[config.mk]
export PLATFORM = ihp-sg13g2
export DESIGN_NAME = tick_generator_flat
export DESIGN_NICKNAME = d
export VERILOG_FILES = /design/src/rtl/tick_generator_pkg.sv /design/src/rtl/tick_generator_if.sv /design/src/rtl/tick_counter.sv /design/src/rtl/tick_generator.sv /design/src/flat_wrapper.sv
export SDC_FILE = /design/constraint.sdc
export NUM_CORES = 1
export LEC_CHECK = 0
export BUFFER_PORTS_ARGS = -buffer_cell sg13g2_buf_2
export CAP_MARGIN = 15
export CORE_MARGIN = 24
export CORE_UTILIZATION = 58
export DETAILED_ROUTE_END_ITERATION = 16
export GPL_ROUTABILITY_DRIVEN = 1
export PLACE_DENSITY = 0.81
export SETUP_SLACK_MARGIN = 0.1
export SLEW_MARGIN = 20
export SYNTH_ARGS = -nofsm -noshare
export SYNTH_HDL_FRONTEND = slang
export SYNTH_SLANG_ARGS = --single-unit
export TNS_END_PERCENT = 20
[constraint.sdc]
create_clock -name i_clock -period 1.7 [get_ports i_clock]
set_clock_uncertainty 0.05 [all_clocks]
set_input_delay 0.255 -clock i_clock [delete_from_list [all_inputs] [get_ports i_clock]]
set_output_delay 0.255 -clock i_clock [all_outputs]
set_load 0.02 [all_outputs]
[src/rtl/tick_generator_pkg.sv]
// Shared definitions for the tick generator: FSM state encoding and tick counter width.
package tick_generator_pkg;

    typedef enum logic [1:0] {
        StIdle      = 2'b00,
        StRun       = 2'b01,
        StStepPulse = 2'b10,
        StStepWait  = 2'b11
    } state_e;

    localparam int unsigned TickCountWidth = 8;

endpackage

[src/rtl/tick_generator_if.sv]
// Control/status bundle between a tick generator and whatever drives it.
interface tick_generator_if #(
    parameter int unsigned nrOfBits = 16
) ();
    import tick_generator_pkg::*;

    logic                      run;
    logic                      step;
    logic                      load;
    logic [nrOfBits-1:0]       divisor;
    logic                      tick;
    logic [TickCountWidth-1:0] tickCount;
    logic                      busy;

    modport master (
        output run, step, load, divisor,
        input  tick, tickCount, busy
    );

    modport slave (
        input  run, step, load, divisor,
        output tick, tickCount, busy
    );

endinterface

[src/rtl/tick_counter.sv]
// Reloadable down-counter with zero flag; saturates at zero instead of wrapping.
module tick_counter #(
    parameter int unsigned Width = 16
) (
    input  logic             i_clock,
    input  logic             i_reset,
    input  logic             i_clear,
    input  logic             i_load,
    input  logic             i_dec,
    input  logic [Width-1:0] i_value,
    output logic             o_zero
);

    logic [Width-1:0] r_count;

    always_ff @(posedge i_clock) begin
        if (i_reset || i_clear) begin
            r_count <= '0;
        end else if (i_load) begin
            r_count <= i_value;
        end else if (i_dec && (r_count != '0)) begin
            r_count <= r_count - Width'(1);
        end
    end

    assign o_zero = (r_count == '0);

endmodule

[src/rtl/tick_generator.sv]
// Programmable clock-enable tick generator with free-run and single-step modes.
module tick_generator
    import tick_generator_pkg::*;
#(
    parameter int unsigned nrOfBits       = 16,
    parameter int unsigned defaultDivisor = 0
) (
    input logic              i_clock,
    input logic              i_reset,
    tick_generator_if.slave  bus
);

    state_e                    r_state;
    state_e                    w_state_next;
    logic                      r_tick;
    logic                      w_tick_next;
    logic [TickCountWidth-1:0] r_tick_count;
    logic                      r_busy;
    logic [nrOfBits-1:0]       r_divisor;
    logic [nrOfBits-1:0]       w_reload_value;
    logic                      w_cnt_load;
    logic                      w_cnt_dec;
    logic                      w_cnt_clear;
    logic                      w_cnt_zero;

    // A divisor written on the reload cycle takes effect immediately.
    assign w_reload_value = bus.load ? bus.divisor : r_divisor;

    tick_counter #(
        .Width (nrOfBits)
    ) u_counter (
        .i_clock (i_clock),
        .i_reset (i_reset),
        .i_clear (w_cnt_clear),
        .i_load  (w_cnt_load),
        .i_dec   (w_cnt_dec),
        .i_value (w_reload_value),
        .o_zero  (w_cnt_zero)
    );

    always_comb begin
        w_state_next = r_state;
        w_tick_next  = 1'b0;
        w_cnt_load   = 1'b0;
        w_cnt_dec    = 1'b0;
        w_cnt_clear  = 1'b0;
        unique case (r_state)
            StIdle: begin
                if (bus.run) begin
                    w_state_next = StRun;
                    w_cnt_load   = 1'b1;
                end else if (bus.step) begin
                    w_state_next = StStepPulse;
                    w_tick_next  = 1'b1;
                end
            end
            StRun: begin
                // Dropping run abandons the current period without a tick.
                if (!bus.run) begin
                    w_state_next = StIdle;
                    w_cnt_clear  = 1'b1;
                end else if (w_cnt_zero) begin
                    w_tick_next = 1'b1;
                    w_cnt_load  = 1'b1;
                end else begin
                    w_cnt_dec = 1'b1;
                end
            end
            StStepPulse: begin
                w_state_next = StStepWait;
            end
            StStepWait: begin
                if (!bus.step) begin
                    w_state_next = StIdle;
                end
            end
            default: begin
                w_state_next = StIdle;
            end
        endcase
    end

    always_ff @(posedge i_clock) begin
        if (i_reset) begin
            r_state      <= StIdle;
            r_tick       <= 1'b0;
            r_tick_count <= '0;
            r_busy       <= 1'b0;
            r_divisor    <= nrOfBits'(defaultDivisor);
        end else begin
            r_state <= w_state_next;
            r_tick  <= w_tick_next;
            r_busy  <= (w_state_next != StIdle);
            if (w_tick_next) begin
                r_tick_count <= r_tick_count + TickCountWidth'(1);
            end
            if (bus.load) begin
                r_divisor <= bus.divisor;
            end
        end
    end

    assign bus.tick      = r_tick;
    assign bus.tickCount = r_tick_count;
    assign bus.busy      = r_busy;

endmodule

[src/flat_wrapper.sv]
// flat-port wrapper written by rule: the top's interface ports become plain ports
module tick_generator_flat import tick_generator_pkg::*;
#(
    parameter int unsigned nrOfBits       = 16,
    parameter int unsigned defaultDivisor = 0
)
  (i_clock, i_reset, bus_run, bus_step, bus_load, bus_divisor, bus_tick, bus_tickCount, bus_busy);
  tick_generator_if #(.nrOfBits(nrOfBits)) bus_i ();
  input logic i_clock;
  input logic i_reset;
  input wire logic [$bits(bus_i.run)-1:0] bus_run;
  input wire logic [$bits(bus_i.step)-1:0] bus_step;
  input wire logic [$bits(bus_i.load)-1:0] bus_load;
  input wire logic [$bits(bus_i.divisor)-1:0] bus_divisor;
  output wire logic [$bits(bus_i.tick)-1:0] bus_tick;
  output wire logic [$bits(bus_i.tickCount)-1:0] bus_tickCount;
  output wire logic [$bits(bus_i.busy)-1:0] bus_busy;
  assign bus_i.run = bus_run;
  assign bus_i.step = bus_step;
  assign bus_i.load = bus_load;
  assign bus_i.divisor = bus_divisor;
  assign bus_tick = bus_i.tick;
  assign bus_tickCount = bus_i.tickCount;
  assign bus_busy = bus_i.busy;
  tick_generator #(.nrOfBits(nrOfBits), .defaultDivisor(defaultDivisor)) u_core (.i_clock(i_clock), .i_reset(i_reset), .bus(bus_i));
endmodule
==> summary.md, run 1 <==
| Metric | Value |
|---|---|
| Status | `complete, no violations` |
| Num Clock Sinks | `44` |
| WL Metal2 | `4.33 mm` |
| Mapped Cells | `between 200 and 300` |
| Syn Std Cell Area | `approximately 4400 µm²` |
| Vias per cell | `5.69` |
| Max-fanout violation count | `0` |
| Largest net degree at the start of global routing | `9` |
| Setup TNS | `0 ns` |
| Max_cap viols | `0` |
| Antenna-violating nets left | `0` |
| Placed cells | `351` |
| Largest family of logic cells by synthesized area | `simple AND/OR/NAND/NOR gates` |
| Core box area | `between 7000 and 8000 µm²` |
| Worst setup EP type | `register` |
| Slowest CP cell | `nor4_1` |
| WP data arrival | `about 1.5 ns` |
| CTS tree | `done` |
| DR WL/cell | `approximately 22 µm` |
| Total Routing Usage GR | `6.20%` |
| Worst-Skew Late Latency | `about 0.23 ns` |
| Synth area leaders | `dfrbpq_1 49%, mux2_1 5.8%, a21oi_1 5.1%` |
| Crit path max-delay family | `simple AND/OR/NAND/NOR gates` |
| Synth top area share | `approximately half` |
| DR vias | `2,071` |
| First-pass GRT wire length | `roughly 13 mm` |
| Worst vdd ir | `approximately 4.1 mV` |
| Post-CTS sizing | `0` |
| Routed wl Metal4 | `between 200 and 250 µm` |
| XOR/XNOR Fraction of Synth Area | `0.659%` |
| Max stage delay on crit path | `0.31 ns` |
| Clock Root Buffer | `buf_4` |
| Synth Register Bits | `44` |
| Row cnt | `22` |
| Post-synthesis cell type with the largest combined area | `dfrbpq_1` |
| Clock power frac | `roughly a fifth` |
| Area Growth Syn to Fin | `17.5%` |
| Number of diodes | `0` |
| Cell variety after synth | `30` |
| Final period utilization | `86.8%` |
| Share of layout cells above drive strength 1 | `approximately an eighth` |
| Syn avg cell area | `approximately 16 µm²` |
| Post-CTS Setup Bufs | `0` |
| Sequential share of power | `between 60 and 70%` |
| Post-route insts no fill | `between 300 and 400` |
| Hold Path Class | `in -> reg` |
| Leak Pwr | `~150 nW` |
| Final #Nets | `383` |
| Die Span Y | `135 µm` |
| Initial antenna violation count | `0` |
| Switching share of power | `20.3%` |
| 1st-pass router iterations | `4` |
| Switching pwr | `0.466 mW` |
| RSZ-0062 raised after global routing | `no` |
| Placer's final routability congestion estimate | `~0.46` |
| Critical path required time | `approximately 1.8 ns` |
| Initial Utilization | `about three fifths` |
| CP bufs+invs | `1` |
| Seq/Total Area, Yosys | `between 40% and 50%` |
| Max FO, Critical Path | `7` |
| Clock tree buffer depth | `2` |
| Pwr per Cell Area | `442 nW/µm²` |
| Final-report max-slew violation count | `0` |
| Metal3 wire length | `around 3.4 mm` |
| Max Freq | `678 MHz` |
| CP Launch Type | `register` |
| Combinational power share | `15.2%` |
| Post-synthesis mux area share | `~5.8%` |
| Worst Path Class, Setup | `reg -> reg` |
| YS warnings | `1` |
| Die area | `~18,000 µm²` |
| Finished Core Util | `between 70 and 80%` |
| GR Overflow Total | `0` |
| Critical-path cell list | `nor4_1, and4_1, a22oi_1, buf_2, or3_1, a21oi_1` |
| Post-synthesis compound-gate area fraction | `between 10% and 20%` |
| Vias in the first global route | `between 2,000 and 2,500` |
| Final setup fails | `0` |
| Tmin final | `between 1 and 1.5 ns` |
| Die X | `between 100 and 150 µm` |
| Routed WL | `just under 8 mm` |
| Max-slew headroom | `87.6%` |
| DP Wirelength | `between 6 and 7 mm` |
| Post-synthesis simple-gate area fraction | `28.5%` |
| Fin. Hold Viols | `0` |
| Worst slew pin tran | `about 0.31 ns` |
| Hold-fix buffers, CTS | `0` |
| H-tree lvl count | `3` |
| Number of tapcells | `0` |
| 1st-iter DRT viols | `around 150` |
| # DRC | `0` |
| IO buf count | `30` |
| Cell internal pwr | `1.82 mW` |
| Number of buffers created by CTS | `9` |
| Reg clk slew, reported paths | `around 0.050 ns` |
| # IOs | `31` |
==> final cells by class <==
class	instances	area, µm²
Multi-Input combinational cell	205	2080
Clock inverter	4	21.8
Clock buffer	9	131
Fill cell	352	2050
Sequential cell	44	2160
Tie cell	44	319
Timing Repair Buffer	51	426
Inverter	7	38.1
==> cell families (layout without fill, tap and decap cells) <==
kind of cell	after synthesis	count (layout)
buffers and inverters	21	71
xor gates and xnor gates	2	2
muxes	14	14
DFF	44	44
other	1	44
and+or+nand+nor	132	132
AOI/OAI and AO/OA	57	57
==> worst reg2reg max path, stage by stage, from the launching register on <==
cell      delay (ns)
dfrbpq_1        0.22
nor4_1          0.31
and4_1          0.23
a22oi_1         0.19
buf_2           0.15
or3_1           0.13
a21oi_1         0.07
==> synth_stat cells, drive strengths merged <==
master  instances
and2            5
or3             5
or2             3
nand4          10
nand3b          7
nand2b          4
and3            3
nor2b          21
or4             2
nand2          25
nor4            6
nor2           17
o21ai          23
tiehi           1
a22oi           4
buf            14
mux2           14
inv             7
xnor2           1
a221oi          3
dfrbpq         44
a21o            2
nor3           10
nand3          13
and4            1
a21oi          25
xor2            1
==> sequential cells by signal, indices dropped and copies added, names as in the netlist <==
signal	flops
u_core.bus.tickCount	8
u_core.bus.tick	1
u_core.bus.busy	1
u_core.r_divisor	16
u_core.r_state	2
u_core.u_counter.r_count	16
==> stage by stage <==
stage	power (mW)	setup slack, ns	hold WS (ns)	cell area, µm²
after CTS	2.30	0.241	0.216	5180
after global routing	2.39	0.113	0.224	5180
final	2.29	0.225	0.229	5180
after floorplan	1.78	0.509	0.228	4720
after detailed placement	1.87	0.270	0.257	5020
after global placement	1.87	0.261	0.259	5020
==> power groups by stage <==
stage | Clock, mW | Sequential, mW | Combinational (mW)
global route | 0.481 | 1.52 | 0.385
floorplan | 0 | 1.53 | 0.255
global placement | 0 | 1.53 | 0.335
detailed placement | 0 | 1.53 | 0.341
finish | 0.426 | 1.52 | 0.347
CTS | 0.438 | 1.52 | 0.342
==> cell usage in the layout (no fill, tap or decap), types with 10 or more instances in the layout <==
master / synthesis / final
dfrbpq_1: 44 / 44
tiehi: 1 / 44
buf_2: 2 / 31
nand2_1: 25 / 25
a21oi_1: 25 / 25
o21ai_1: 23 / 23
nor2b_1: 21 / 21
buf_1: 10 / 20
nor2_1: 17 / 17
mux2_1: 14 / 14
nand3_1: 13 / 13
inv_1: 7 / 11
nand4_1: 10 / 10
nor3_1: 10 / 10
==> final timing paths <==
check	start	endpoint	slack, ns	cells after the start
setup / recovery	u_core.u_counter.r_count[13]$_SDFFE_PP0P_	u_core.bus.tickCount[3]$_SDFFE_PP0P_	0.22	6
hold reg to reg	u_core.u_counter.r_count[7]$_SDFFE_PP0P_	u_core.u_counter.r_count[7]$_SDFFE_PP0P_	0.26	2
setup reg to reg	u_core.u_counter.r_count[13]$_SDFFE_PP0P_	u_core.bus.tickCount[3]$_SDFFE_PP0P_	0.22	6
hold / removal	bus_step	u_core.r_state[1]$_SDFF_PP0_	0.23	3
==> layer usage <==
metal   global-route usage, %  share of wire, %
Metal2                   15.8                55
Metal3                   9.61                43
Metal4                  0.153               2.6
Metal5                      0                 0
Power figures use the tool's default switching activity.
==> run 2: changes to the inputs <==
Settings changed: CAP_MARGIN 15 to 0, SYNTH_HIERARCHICAL from default to 1.
==> run 2 against run 1 <==
Net effect:
- maximum frequency down 5.1%
- sequential cell count unchanged
- cell count up 1.1%
- area after synthesis about the same
- die area about the same
- routed wire length up 4.1%
- clock-buffer cell count unchanged
- power up 0.81%
- setup slack worse by 0.079 ns
- critical path depth up 4
- core utilization up 1.3 points
- non-clock buffer count up 13
==> summary.md, run 2 <==
| Metric | Value |
|---|---|
| Status | `complete, no violations` |
| Tmin final | `1.55 ns (+0.0795 ns)` |
| Worst Path Class, Setup | `reg -> reg` |
| DR vias | `2,168 (+4.7%)` |
| Most common cell after layout, fill and taps aside | `tiehi` |
| # DRC | `0 (unchanged)` |
| Syn Std Cell Area | `4400 µm² (about the same)` |
| # IOs | `31 (unchanged)` |
| Critical path required time | `1.76 ns (about the same)` |
| Mapped Cells | `266 (-1.8%)` |
| Post-synthesis cell type with the largest combined area | `dfrbpq_1` |
| Vias per cell | `5.89 (+3.5%)` |
| Max-slew headroom | `89.5% (+1.9 points)` |
| Initial Utilization | `60.9% (about the same)` |
| Post-synthesis compound-gate area fraction | `9.64% (-2.8 points)` |
| Row cnt | `22 (unchanged)` |
| Switching share of power | `20.8% (+0.43 points)` |
| Hold Path Class | `in -> reg` |
| WP data arrival | `1.61 ns (+0.08 ns)` |
| YS warnings | `5 (+4)` |
| Final-report max-slew violation count | `0 (unchanged)` |
| GR Overflow Total | `0 (unchanged)` |
| CTS tree | `done` |
| Die area | `18,300 µm² (about the same)` |
| Routed WL | `8.25 mm (+4.1%)` |
| Worst-Skew Late Latency | `0.23 ns (about the same)` |
| Cell internal pwr | `1.83 mW (+0.27%)` |
| Most frequent cells in the layout | `44 x tiehi, 42 x dfrbpq_1, 33 x buf_2` |
| Worst setup EP type | `register` |
| Largest family of logic cells by synthesized area | `simple AND/OR/NAND/NOR gates` |
| DR WL/cell | `22.4 µm (+3.0%)` |
| Num Clock Sinks | `44 (unchanged)` |
| Post-synthesis simple-gate area fraction | `28.1% (-0.32 points)` |
| DP Wirelength | `6.22 mm (-0.73%)` |
| Max_cap viols | `0 (unchanged)` |
| Vias in the first global route | `2,105 (-2.4%)` |
| First-pass GRT wire length | `12.7 mm (+0.28%)` |
| Number of buffers created by CTS | `9 (unchanged)` |
| Die X | `135 µm (about the same)` |
| Fin. Hold Viols | `0 (unchanged)` |
| Combinational power share | `15.2% (about the same)` |
| Antenna-violating nets left | `0 (unchanged)` |
| Clock power frac | `18.9% (+0.3 points)` |
| Final setup fails | `0 (unchanged)` |
| 1st-pass router iterations | `4 (unchanged)` |
| Main flop type after synthesis | `dfrbpq_1` |
| Reg clk slew, reported paths | `0.05 ns (about the same)` |
| XOR/XNOR Fraction of Synth Area | `0% (-0.66 points)` |
| Most common cell in the synthesized netlist | `dfrbpq_1` |
| Syn avg cell area | `16.6 µm² (+1.8%)` |
| Post-synthesis mux area share | `7.83% (+2.1 points)` |
| Sequential share of power | `65.9% (-0.3 points)` |
| Initial antenna violation count | `0 (unchanged)` |
| Placer's final routability congestion estimate | `0.474 (+2.2%)` |
| Top post-synthesis cells by count | `44 x dfrbpq_1, 23 x a21oi_1, 21 x nor2b_1, 21 x o21ai_1` |
| Worst vdd ir | `2.32 mV (-43%)` |
| Setup TNS | `0 ns (unchanged)` |
| IO buf count | `30 (unchanged)` |
| Max Freq | `643 MHz (-5.1%)` |
| Largest net degree at the start of global routing | `9 (unchanged)` |
| Number of tapcells | `0 (unchanged)` |
| RSZ-0062 raised after global routing | `yes` |
| Total Routing Usage GR | `6.24% (+0.039 points)` |
| CP Launch Type | `register` |
| Leak Pwr | `144 nW (-4.6%)` |
| Final #Nets | `387 (+1.0%)` |
| Clock tree buffer depth | `2 (unchanged)` |
| Core box area | `7220 µm² (unchanged)` |
| Cell variety after synth | `30 (unchanged)` |
| Final period utilization | `91.4% (+4.7 points)` |
| Worst slew pin tran | `0.264 ns (-0.0475 ns)` |
| Synth top area share | `48.9% (about the same)` |
| Die Span Y | `135 µm (about the same)` |
| Max-fanout violation count | `0 (unchanged)` |
| 1st-iter DRT viols | `146 (+0.69%)` |
| Pwr per Cell Area | `438 nW/µm² (-0.92%)` |
| Clock Root Buffer | `buf_4` |
| Seq/Total Area, Yosys | `48.9% (about the same)` |
| Switching pwr | `0.479 mW (+2.9%)` |
| Area Growth Syn to Fin | `19.6%` |
| Hold-fix buffers, CTS | `0 (unchanged)` |
| Synth Register Bits | `44 (unchanged)` |
| Total power | `2.31 mW (+0.81%)` |
| H-tree lvl count | `3 (unchanged)` |
| Share of layout cells above drive strength 1 | `16.3% (+4.5 points)` |
| Max FO, Critical Path | `6 (-1)` |
| Synth area leaders | `dfrbpq_1 49%, mux2_1 7.8%, a21oi_1 4.7%` |
| Number of diodes | `0 (unchanged)` |
## run 2: worst paths after layout
check,start,endpoint,slack [ns],depth (start not counted)
setup / recovery,u_core/u_counter/r_count[9]$_SDFFE_PP0P_,u_core/u_counter/r_count[14]$_SDFFE_PP0P_,0.15,10
hold / removal,bus_step,u_core/r_state[1]$_SDFF_PP0_,0.18,3
setup reg to reg,u_core/u_counter/r_count[9]$_SDFFE_PP0P_,u_core/u_counter/r_count[14]$_SDFFE_PP0P_,0.15,10
hold reg to reg,u_core/bus.tickCount[4]$_SDFFE_PP0P_,u_core/bus.tickCount[4]$_SDFFE_PP0P_,0.29,2
## run 2: layout make-up
type	instances	area [µm²]
inverter	12	68.9
multi-input combinational	191	2040
sequential	44	2160
clock buffer	9	131
clock inverter	4	21.8
fill	349	1960
tie	44	319
timing repair buffer	64	524
## run 2: power by group through the flow
stage / Sequential (mW) / Combinational [mW] / Clock, mW
final: 1.52 / 0.351 / 0.437
after global routing: 1.52 / 0.389 / 0.485
after CTS: 1.52 / 0.324 / 0.444
after detailed placement: 1.54 / 0.318 / 0
after global placement: 1.53 / 0.309 / 0
after floorplan: 1.53 / 0.229 / 0
## run 2: critical path: stages, from the launching register on
cell	delay (ns)
dfrbpq_2	0.22
nor4_2	0.22
nand4_1	0.22
inv_2	0.08
inv_1	0.06
a21oi_2	0.11
buf_2	0.13
nor2b_1	0.14
nor2_1	0.07
nand4_1	0.06
nand3_1	0.08
## run 2: repair_timing
item | in CTS | in global routing
pin swaps | 1 | 4
setup buffers | 0 | 8
gates resized for setup | 2 | 7
endpoints found under the setup margin | 8 | 24
## run 2: routing by layer
| layer | global-route usage (%) | part of all wire, % | routed length (µm) |
|---|---|---|---|
| Metal2 | 16.2 | 53 | 4330 |
| Metal3 | 9.54 | 42 | 3490 |
| Metal4 | 0 | 5.2 | 430 |
| Metal5 | 0 | 0 | 0 |
## run 2: per-stage QoR
step / cells / setup slack, ns / hold WS, ns / cell area (µm²) / util (%)
2_1_floorplan: 308 / 0.0983 / 0.246 / 4720 / -
3_3_place_gp: 347 / 0.176 / 0.269 / 5020 / 69.5
3_5_place_dp: 347 / 0.126 / 0.277 / 5020 / 69.5
4_1_cts: 360 / 0.107 / 0.170 / 5190 / 71.8
5_1_grt: 368 / 0.0233 / 0.160 / 5270 / 72.9
6_report: 368 / 0.145 / 0.182 / 5270 / 72.9
## run 2: cell families after synthesis
kind of cell / Yosys count
AO/OA/AOI/OAI: 46
AND/OR/NAND/NOR: 126
other: 2
buffers and inverters: 29
multiplexers: 19
flip-flops: 44
